===== config.mk =====
export PLATFORM = asap7
export DESIGN_NAME = uart_arbiter
export DESIGN_NICKNAME = d
export VERILOG_FILES = /design/src/rtl/uart_arbiter.sv
export SDC_FILE = /design/constraint.sdc
export NUM_CORES = 1
export LEC_CHECK = 0
export BUFFER_PORTS_ARGS = -buffer_cell BUFx3_ASAP7_75t_R
export CAP_MARGIN = 20
export CORE_ASPECT_RATIO = 0.8
export CORE_MARGIN = 1.2
export CORE_UTILIZATION = 50
export CORNER = BC
export CTS_CLUSTER_DIAMETER = 5
export CTS_CLUSTER_SIZE = 30
export DETAILED_ROUTE_END_ITERATION = 8
export PLACE_DENSITY = 0.88
export RECOVER_POWER = 50
export SYNTH_ARGS = -nofsm -noshare
export SYNTH_HDL_FRONTEND = slang
export SYNTH_SLANG_ARGS = --single-unit

===== constraint.sdc =====
# times in ps, capacitances in fF
create_clock -name clk -period 410 [get_ports clk]
set_clock_uncertainty 20 [all_clocks]
set_input_delay 123 -clock clk [delete_from_list [all_inputs] [get_ports clk]]
set_output_delay 123 -clock clk [all_outputs]
set_load 1 [all_outputs]

===== src/rtl/uart_arbiter.sv =====
// uart_arbiter: shares one UART byte-buffer read/write port pair among NREQ requesters.
// Read and write are arbitrated independently; define UART_ARB_FIXED_PRIO_EN for fixed priority.
module uart_arbiter #(
  parameter int NREQ = 2
) (
  input  logic               clk,
  input  logic               rst,
  input  logic [NREQ-1:0]    req_renable,
  output logic [NREQ-1:0]    req_rdone,
  output logic [31:0]        req_rdata,
  input  logic [NREQ-1:0]    req_wenable,
  input  logic [32*NREQ-1:0] req_wdata,
  output logic [NREQ-1:0]    req_wdone,
  output logic               buf_renable,
  input  logic               buf_rdone,
  input  logic [31:0]        buf_rdata,
  output logic               buf_wenable,
  input  logic               buf_wdone,
  output logic [31:0]        buf_wdata
);
  localparam int IW = $clog2(NREQ);

  typedef enum logic {R_IDLE, R_WAIT} rstate_t;
  typedef enum logic {W_IDLE, W_WAIT} wstate_t;

  rstate_t         r_rstate;
  wstate_t         r_wstate;
  logic [NREQ-1:0] r_rpend;
  logic [NREQ-1:0] r_wpend;
  logic [31:0]     r_wdata_q [NREQ];
  logic [IW-1:0]   r_rgrant;
  logic [IW-1:0]   r_wgrant;
  logic [IW-1:0]   w_rptr;
  logic [IW-1:0]   w_wptr;
  logic [IW-1:0]   w_rpick;
  logic [IW-1:0]   w_wpick;
  logic [NREQ-1:0] w_rclr;
  logic [NREQ-1:0] w_wclr;

  // First set bit of pend at or after ptr, wrapping modulo NREQ.
  function automatic logic [IW-1:0] f_pick(input logic [NREQ-1:0] pend, input logic [IW-1:0] ptr);
    logic [2*NREQ-1:0] rot;
    logic              found;
    int                s;
    f_pick = '0;
    found  = 1'b0;
    s      = 0;
    rot    = {pend, pend} >> ptr;
    for (int k = 0; k < NREQ; k++) begin
      if (!found && rot[k]) begin
        found = 1'b1;
        s = int'(ptr) + k;
        if (s >= NREQ) s = s - NREQ;
        f_pick = IW'(s);
      end
    end
  endfunction

  function automatic logic [IW-1:0] f_next(input logic [IW-1:0] g);
    f_next = (g == IW'(NREQ - 1)) ? '0 : g + 1'b1;
  endfunction

`ifdef UART_ARB_FIXED_PRIO_EN
  assign w_rptr = '0;
  assign w_wptr = '0;
`else
  logic [IW-1:0] r_rptr;
  logic [IW-1:0] r_wptr;

  assign w_rptr = r_rptr;
  assign w_wptr = r_wptr;

  always_ff @(posedge clk or posedge rst) begin
    if (rst) begin
      r_rptr <= '0;
      r_wptr <= '0;
    end else begin
      if (r_rstate == R_WAIT && buf_rdone) r_rptr <= f_next(r_rgrant);
      if (r_wstate == W_WAIT && buf_wdone) r_wptr <= f_next(r_wgrant);
    end
  end
`endif

  assign w_rpick = f_pick(r_rpend, w_rptr);
  assign w_wpick = f_pick(r_wpend, w_wptr);

  always_comb begin
    w_rclr = '0;
    w_wclr = '0;
    if (r_rstate == R_WAIT && buf_rdone) w_rclr[r_rgrant] = 1'b1;
    if (r_wstate == W_WAIT && buf_wdone) w_wclr[r_wgrant] = 1'b1;
  end

  // Set wins over clear, so a re-request coinciding with its own completion is kept.
  always_ff @(posedge clk or posedge rst) begin
    if (rst) begin
      r_rpend <= '0;
      r_wpend <= '0;
      for (int i = 0; i < NREQ; i++) r_wdata_q[i] <= '0;
    end else begin
      r_rpend <= (r_rpend & ~w_rclr) | req_renable;
      r_wpend <= (r_wpend & ~w_wclr) | req_wenable;
      for (int i = 0; i < NREQ; i++) begin
        if (req_wenable[i] && (!r_wpend[i] || w_wclr[i])) r_wdata_q[i] <= req_wdata[32*i +: 32];
      end
    end
  end

  always_ff @(posedge clk or posedge rst) begin
    if (rst) begin
      r_rstate    <= R_IDLE;
      r_rgrant    <= '0;
      buf_renable <= 1'b0;
      req_rdone   <= '0;
      req_rdata   <= '0;
    end else begin
      buf_renable <= 1'b0;
      req_rdone   <= w_rclr;
      case (r_rstate)
        R_IDLE: begin
          if (|r_rpend) begin
            r_rgrant    <= w_rpick;
            buf_renable <= 1'b1;
            r_rstate    <= R_WAIT;
          end
        end
        R_WAIT: begin
          if (buf_rdone) begin
            req_rdata <= buf_rdata;
            r_rstate  <= R_IDLE;
          end
        end
        default: r_rstate <= R_IDLE;
      endcase
    end
  end

  always_ff @(posedge clk or posedge rst) begin
    if (rst) begin
      r_wstate    <= W_IDLE;
      r_wgrant    <= '0;
      buf_wenable <= 1'b0;
      buf_wdata   <= '0;
      req_wdone   <= '0;
    end else begin
      buf_wenable <= 1'b0;
      req_wdone   <= w_wclr;
      case (r_wstate)
        W_IDLE: begin
          if (|r_wpend) begin
            r_wgrant    <= w_wpick;
            buf_wdata   <= r_wdata_q[w_wpick];
            buf_wenable <= 1'b1;
            r_wstate    <= W_WAIT;
          end
        end
        W_WAIT: begin
          if (buf_wdone) r_wstate <= W_IDLE;
        end
        default: r_wstate <= W_IDLE;
      endcase
    end
  end

endmodule


==> qor.yml, run 1 <==
status: "complete, but fails checks"
violations: "capacitance limit, slew limit"
synthXorXnorAreaFrac_pct: 0
cp-end-kind: "async pin"
synth-seq-area-share_pct: 57.1
grt_pass1_vias: 6484
cts_buffers: 17
seq_area_um2: 54.6
n_fill_cell: 939
postSynthCellCount: 615
synth_compound_area_share_pct: 26.2
cts_setup_buffers: 0
power.switching_uw: 769
m2_length_um: 673
port_buffers: 173
area_growth_pct: 27.6
internal_power_mw: 1.71
grt_max_degree: 55
yosysWarnings: 1
drive_gt1_share_pct: 40.6
avgSynthCellArea_um2: 0.156
p_total_mw: 2.48
boundaryPins: 174
antenna_cells: 0
cts_root_buf: "BUFx4"
clock_latency_ps: 64
finalHoldViolations: 0
cts_resized: 0
cp.arrival_ps: 373
routed-wl-m3_um: 965
grt_pass1_wl_mm: 3.24
htree_levels: 4
p_clk_share_pct: 21.4
finalCritPeriodShare_pct: 77.3
timing.final.ws_setup_ps: 93.2
path_clk_slew_ps: 14
cts.path.max_buffers: 2
gp_congestion: 0.566
rows: 45
clock_sinks: 144
vias_per_cell: 6.47
netlist_area_um2: 95.7
die_h_um: 14.8
vias: 6635
comb_power_share_pct: 39.1
drt_iter0_markers: 181
p_sw_share_pct: 31.0
max-slew-margin-rel_pct: -5.80
die_w_um: 17.9
max_freq_mhz: 3160
grt-ovfl-total: 0
max-vdd-ir-drop_v: 0.00697
synth_cell_types: 27
multiInputGateArea_um2: 31.8
wl_mm: 2.05
cts_tree: "built"
yosys.area_share.simple_pct: 7.04
rsz0062_at_grt: "no"
cp.required_ps: 466
nets: 1026
grt_util_all_layers_pct: 9.66
route.detailed.wl_per_inst_um: 2.00
final-max-slew-violation-count: 55
synth_fa_ha_area_share_pct: 0
path_class: "in -> async"
period_minus_slack_ps: 317
hold_class: "reg -> reg"
route.detailed.drc: 0
initial_utilization_pct: 51.2
finalSetupViolations: 0
leakage_nw: 56.9
drv_cap: 1
dp_slack_ps: 105
pwr-share-seq_pct: 39.5
setup-tns-final_ps: 0
dr_wl_m4_um: 256
ctsHoldBuffers: 0
core_um2: 187
final_antenna_net_count: 0
cp_max_fo: 54
synth-seq-cells: 144
worstSetupStartpointType: "input port"
worst_slew_pin_slew_ps: 339
synth_comb_area_leader: "compound AO/OA/AOI/OAI gates"
power_density_mw_per_mm2: 20300
die_area_um2: 264
first_pass_iters: 3
hpwlAfterDp_mm: 1.48
==> cell families (layout without fill, tap and decap cells) <==
logic type	after synthesis	in the layout
other cells	1	144
buf+inv	155	332
flops	144	144
simple gates	77	77
compound gates	238	238
==> registers in the layout, summed over array words and instances, names as in the netlist, 2 cells and up <==
| name | cells |
|---|---|
| req_rdata | 32 |
| r_wdata_q | 64 |
| req_rdone | 2 |
| buf_wdata | 32 |
| r_rpend | 2 |
| req_wdone | 2 |
| r_wpend | 2 |
==> metrics by stage <==
step | cells | area, µm² | hold slack [ps] | utilization, %
after global routing | 1025 | 122 | 21.7 | 65.3
after floorplan | 758 | 102 | 17.2 | -
final | 1025 | 122 | 19.1 | 65.3
after global placement | 993 | 117 | 18.9 | 62.4
after detailed placement | 993 | 117 | 19.2 | 62.4
after CTS | 1025 | 122 | 19.4 | 65.4
==> per-layer routing <==
layer / vias up / GRT usage, % / part of all wire (%)
M1: 2448 / - / -
M2: 3563 / 21.1 / 33
M3: 490 / 18.7 / 47
M4: 134 / 3.52 / 13
M5: 0 / 4.38 / 7.3
M6: 0 / 0 / 0
M7: - / 0 / 0
==> worst max-delay path, cell delays in order <==
cell	delay (ps)
BUFx2	11
INVx1	128
BUFx2	69
==> cell usage after synthesis <==
cell | number | share of area (%)
BUFx2 | 21 | 1.6
INVx5 | 1 | 0.11
OAI21x1 | 3 | 0.37
OA31x2 | 1 | 0.23
AOI21x1 | 3 | 0.37
OAI22x1 | 1 | 0.15
AO21x1 | 65 | 5.9
BUFx6f | 5 | 0.76
OA21x2 | 129 | 14
INVx2 | 1 | 0.061
NOR2x1 | 3 | 0.27
TIEHIx1 | 1 | 0.046
BUFx5 | 1 | 0.12
AO31x2 | 1 | 0.24
BUFx4f | 3 | 0.37
INVx1 | 113 | 5.2
AND3x1 | 4 | 0.37
OA211x2 | 1 | 0.12
AO21x2 | 2 | 0.21
AO22x2 | 28 | 4.3
AND2x2 | 1 | 0.091
BUFx12f | 3 | 0.82
BUFx3 | 6 | 0.55
NAND2x1 | 69 | 6.3
AO22x1 | 4 | 0.55
DFFASRHQNx1 | 144 | 57
INVx4 | 1 | 0.091
==> power by group through the flow <==
| stage | logic [mW] | clock network (mW) | registers [mW] |
|---|---|---|---|
| floorplan | 0.732 | 0 | 0.983 |
| global placement | 0.958 | 0 | 0.988 |
| detailed placement | 0.971 | 0 | 0.993 |
| CTS | 0.974 | 0.534 | 0.982 |
| global route | 1.02 | 0.552 | 0.993 |
| finish | 0.971 | 0.532 | 0.981 |
==> worst paths after layout <==
path	startpoint	to	slack (ps)	cells past startpoint
max	rst	r_wdata_q[23]	93	3
min	r_rptr	r_rptr	19	1
max reg2reg	r_rstate	req_rdata[30]	106	4
min reg2reg	r_rptr	r_rptr	19	1
max in group clk	r_rstate	req_rdata[30]	106	4
min in group asynchronous	rst	r_wpend[0]	118	2
==> final cells by class <==
| type | count | share of cell area (%) |
|---|---|---|
| Multi-Input combinational cell | 315 | 26.1 |
| Clock inverter | 12 | 1.30 |
| Tap cell | 90 | 2.15 |
| Tie cell | 144 | 5.16 |
| Sequential cell | 144 | 44.7 |
| Clock buffer | 20 | 3.28 |
| Timing Repair Buffer | 184 | 13.1 |
| Inverter | 116 | 4.20 |
==> layout by cell type, fill, tap and decap left out, drive strengths merged <==
cell type	n
AND3	4
NOR2	3
OAI21	3
OA31	1
AO22	32
BUF	204
AOI21	3
INV	126
DFFASRHQN	144
CKINVDC	2
TIEHI	144
OAI22	1
AO31	1
OA211	1
AND2	1
OA21	129
NAND2	69
AO21	67
(Power assumes the default switching activity.)
==> run 2: changes to the inputs <==
--- a/config.mk
+++ b/config.mk
@@ -5,16 +5,17 @@
 export SDC_FILE = /design/constraint.sdc
 export NUM_CORES = 1
 export LEC_CHECK = 0
+export ABC_AREA = 1
 export BUFFER_PORTS_ARGS = -buffer_cell BUFx3_ASAP7_75t_R
 export CAP_MARGIN = 20
 export CORE_ASPECT_RATIO = 0.8
 export CORE_MARGIN = 1.2
-export CORE_UTILIZATION = 50
+export CORE_UTILIZATION = 56
 export CORNER = BC
 export CTS_CLUSTER_DIAMETER = 5
 export CTS_CLUSTER_SIZE = 30
 export DETAILED_ROUTE_END_ITERATION = 8
-export PLACE_DENSITY = 0.88
+export PLACE_DENSITY = 0.91
 export RECOVER_POWER = 50
 export SYNTH_ARGS = -nofsm -noshare
 export SYNTH_HDL_FRONTEND = slang
==> constraint.sdc (replaced) <==
# times in ps, capacitances in fF
create_clock -name clk -period 310 [get_ports clk]
set_clock_uncertainty 20 [all_clocks]
set_input_delay 93 -clock clk [delete_from_list [all_inputs] [get_ports clk]]
set_output_delay 93 -clock clk [all_outputs]
set_load 1 [all_outputs]
==> run 2 against run 1 <==
  * The flow now finishes without violations
  * Largest power group is now combinational cells
  * Sequential share of layout area shrank 4.4 points
  * Die area grew 2.1%
  * Core utilization grew 6.2 points
  * Setup slack lost 51 ps
  * Combinational power grew 91%
  * Register-to-register slack lost 64 ps
  * Global-route usage grew 0.37 points
  * Synthesized area grew 15%
==> qor.yml, run 2 <==
path_clk_slew_ps: 11  # -3 ps
max-slew-margin-rel_pct: 20.7  # +27 points
pwr-share-seq_pct: 34.1  # -5.4 points
cp.required_ps: 335  # -131 ps
final-max-slew-violation-count: 0  # -100%
die_w_um: 18.1  # +1.0%
final_common_cell: "BUFx3"
wl_mm: 2.14  # +4.8%
cts_buffers: 17  # unchanged
ys_top_cells_by_count: "147 x INVx1, 144 x DFFASRHQNx1, 132 x OAI21x1"
critPathTopFamily: "buffers and inverters"
slowest_delay_ps: 69  # -58 ps
internal_power_mw: 2.37  # +38%
drt_iter0_markers: 149  # -18%
vias: 7305  # +10%
fin_hold_ws_ps: 18.1  # -0.934 ps
fin_util_pct: 71.5  # +6.2 points
cts_tree: "built"
period_minus_slack_ps: 268
comb_power_share_pct: 47.9  # +8.8 points
cp.arrival_ps: 293  # -80 ps
leakage_nw: 63.8  # +12%
cpMaxStageDelayCell: "BUFx2"
ctsHoldBuffers: 0  # unchanged
grt_max_degree: 43  # -22%
path_class: "reg -> reg"
antenna_cells: 0  # unchanged
power_density_mw_per_mm2: 28500  # +40%
layout_common_cells: "184 x BUFx3, 149 x INVx1, 144 x DFFASRHQNx1, 144 x TIEHIx1, 132 x OAI21x1"
n_fill_cell: 968  # +3.1%
reg_top3: "r_wdata_q: 64 flops, buf_wdata: 32 flops, req_rdata: 32 flops"
largest_register_ffs: 64  # unchanged
clock_sinks: 144  # unchanged
boundaryPins: 174  # unchanged
synth_area_leaders: "DFFASRHQNx1 50%, OAI21x1 14%, NAND2x1 9.5%"
p_sw_share_pct: 38.7  # +7.8 points
clock_latency_ps: 61  # -3 ps
m2_length_um: 689  # +2.4%
cp-end-kind: "flop"
grt-ovfl-total: 0  # unchanged
routed-wl-m3_mm: 1.02  # +5.2%
synth_top_area_share_pct: 49.7  # -7.3 points
max-vdd-ir-drop_v: 0.00955  # +37%
vias_per_cell: 6.27  # -3.2%
drive_gt1_share_pct: 25.7  # -15 points
rsz0062_at_grt: "no"
route.detailed.wl_per_inst_um: 1.84  # -7.9%
worstPathCellList: "INVx1 -> NAND2x1 -> OAI21x1 -> BUFx2 -> NAND3x1 -> NAND2x1"
critPathMostFrequentCell: "NAND2x1"
port_buffers: 173  # unchanged
worst_slew_pin_slew_ps: 254  # -84.8 ps
grt_pass1_wl_mm: 3.49  # +7.8%
regMostFlops: "r_wdata_q"
multiInputGateArea_um2: 43.2  # +36%
synthArstFlopShare_pct: 100  # unchanged
max_freq_mhz: 3730
netlist_area_um2: 110  # +15%
power.switching_mw: 1.50  # +95%
first_pass_iters: 4  # +1
crit_buf_inv: 2  # -1
synth-seq-cells: 144  # unchanged
seq_area_um2: 54.6  # unchanged
grt_util_all_layers_pct: 10.0  # +0.37 points
finalSetupViolations: 0  # unchanged
synth_cell_types: 22  # -19%
grt_pass1_vias: 7073  # +9.1%
p_total_mw: 3.87  # +56%
gp_congestion: 0.581  # +2.7%
die_area_um2: 269  # +2.1%
postSynthCellCount: 753  # +22%
status: "finished clean"
cts.path.max_buffers: 2  # unchanged
hpwlAfterDp_mm: 1.61  # +9.0%
die_h_um: 14.9  # +1.0%
hold_class: "reg -> reg"
core_um2: 190  # +1.4%
setup-tns-final_ps: 0  # unchanged
htree_levels: 4  # unchanged
avgSynthCellArea_um2: 0.146  # -6.3%
nets: 1169  # +14%
rows: 45  # unchanged
initial_utilization_pct: 57.9  # +6.7 points
p_clk_share_pct: 18.0  # -3.4 points
yosys.area.top_type: "DFFASRHQNx1"
cts_setup_buffers: 0  # unchanged
finalCritPeriodShare_pct: 86.4
dr_wl_m4_um: 288  # +13%
final_antenna_net_count: 0  # unchanged
synth_flop_cell: "DFFASRHQNx1"
cts_root_buf: "BUFx4"
drv_cap: 0  # -1
yosysWarnings: 1  # unchanged
area_growth_pct: 23.5
synth-seq-area-share_pct: 49.7  # -7.3 points
synth_most_common_cell: "INVx1"
route.detailed.drc: 0  # unchanged
finalHoldViolations: 0  # unchanged
cts_resized: 0  # unchanged
routed.top_layer: "M5"
cp_max_fo: 33  # -39%
worstSetupStartpointType: "flop"
run 2: layout make-up:
type / instances / area share (%)
Tie cell: 144 / 4.65
Clock inverter: 3 / 0.172
Sequential cell: 144 / 40.3
Clock buffer: 27 / 3.60
Timing Repair Buffer: 195 / 12.5
Inverter: 152 / 4.96
Tap cell: 90 / 1.94
Multi-Input combinational cell: 411 / 31.9
run 2: power groups by stage:
| stage | Sequential, mW | Combinational, mW | Clock, mW |
|---|---|---|---|
| finish | 1.32 | 1.85 | 0.695 |
| global route | 1.34 | 1.95 | 0.723 |
| CTS | 1.32 | 1.87 | 0.699 |
| detailed placement | 1.33 | 1.86 | 0 |
| global placement | 1.33 | 1.84 | 0 |
| floorplan | 1.31 | 1.55 | 0 |
run 2: routing by layer:
| layer | up-vias | GRT usage, % |
|---|---|---|
| M7 | - | 0 |
| M2 | 3867 | 22.1 |
| M1 | 2760 | - |
| M5 | 0 | 4.45 |
| M4 | 153 | 4.13 |
| M3 | 525 | 19.0 |
| M6 | 0 | 0 |
run 2: final timing paths:
| kind | from | endpoint | slack, ps | depth (start not counted) |
|---|---|---|---|---|
| setup / recovery | r_wstate | r_wdata_q[25] | 42 | 6 |
| max in group asynchronous | rst | buf_wdata[10] | 57 | 3 |
| hold / removal | r_wptr | r_wptr | 18 | 1 |
| min in group asynchronous | rst | req_wdone[0] | 76 | 2 |
| hold reg to reg | r_wptr | r_wptr | 18 | 1 |
| setup reg to reg | r_wstate | r_wdata_q[25] | 42 | 6 |
run 2: kinds of logic after synthesis:
logic type / share of synthesized area (%)
DFF: 49.7
and+or+nand+nor: 21.6
AOI/OAI and AO/OA: 17.7
buffers and inverters: 10.9
other: 0.0399
run 2: per-stage QoR:
step | setup WS (ps) | std cells | instance area (µm²)
after floorplan | 67.5 | 896 | 116
after global placement | 63.0 | 1136 | 131
after detailed placement | 62.1 | 1136 | 131
after CTS | 64.4 | 1166 | 136
after global routing | 36.3 | 1166 | 135
final | 42.2 | 1166 | 135
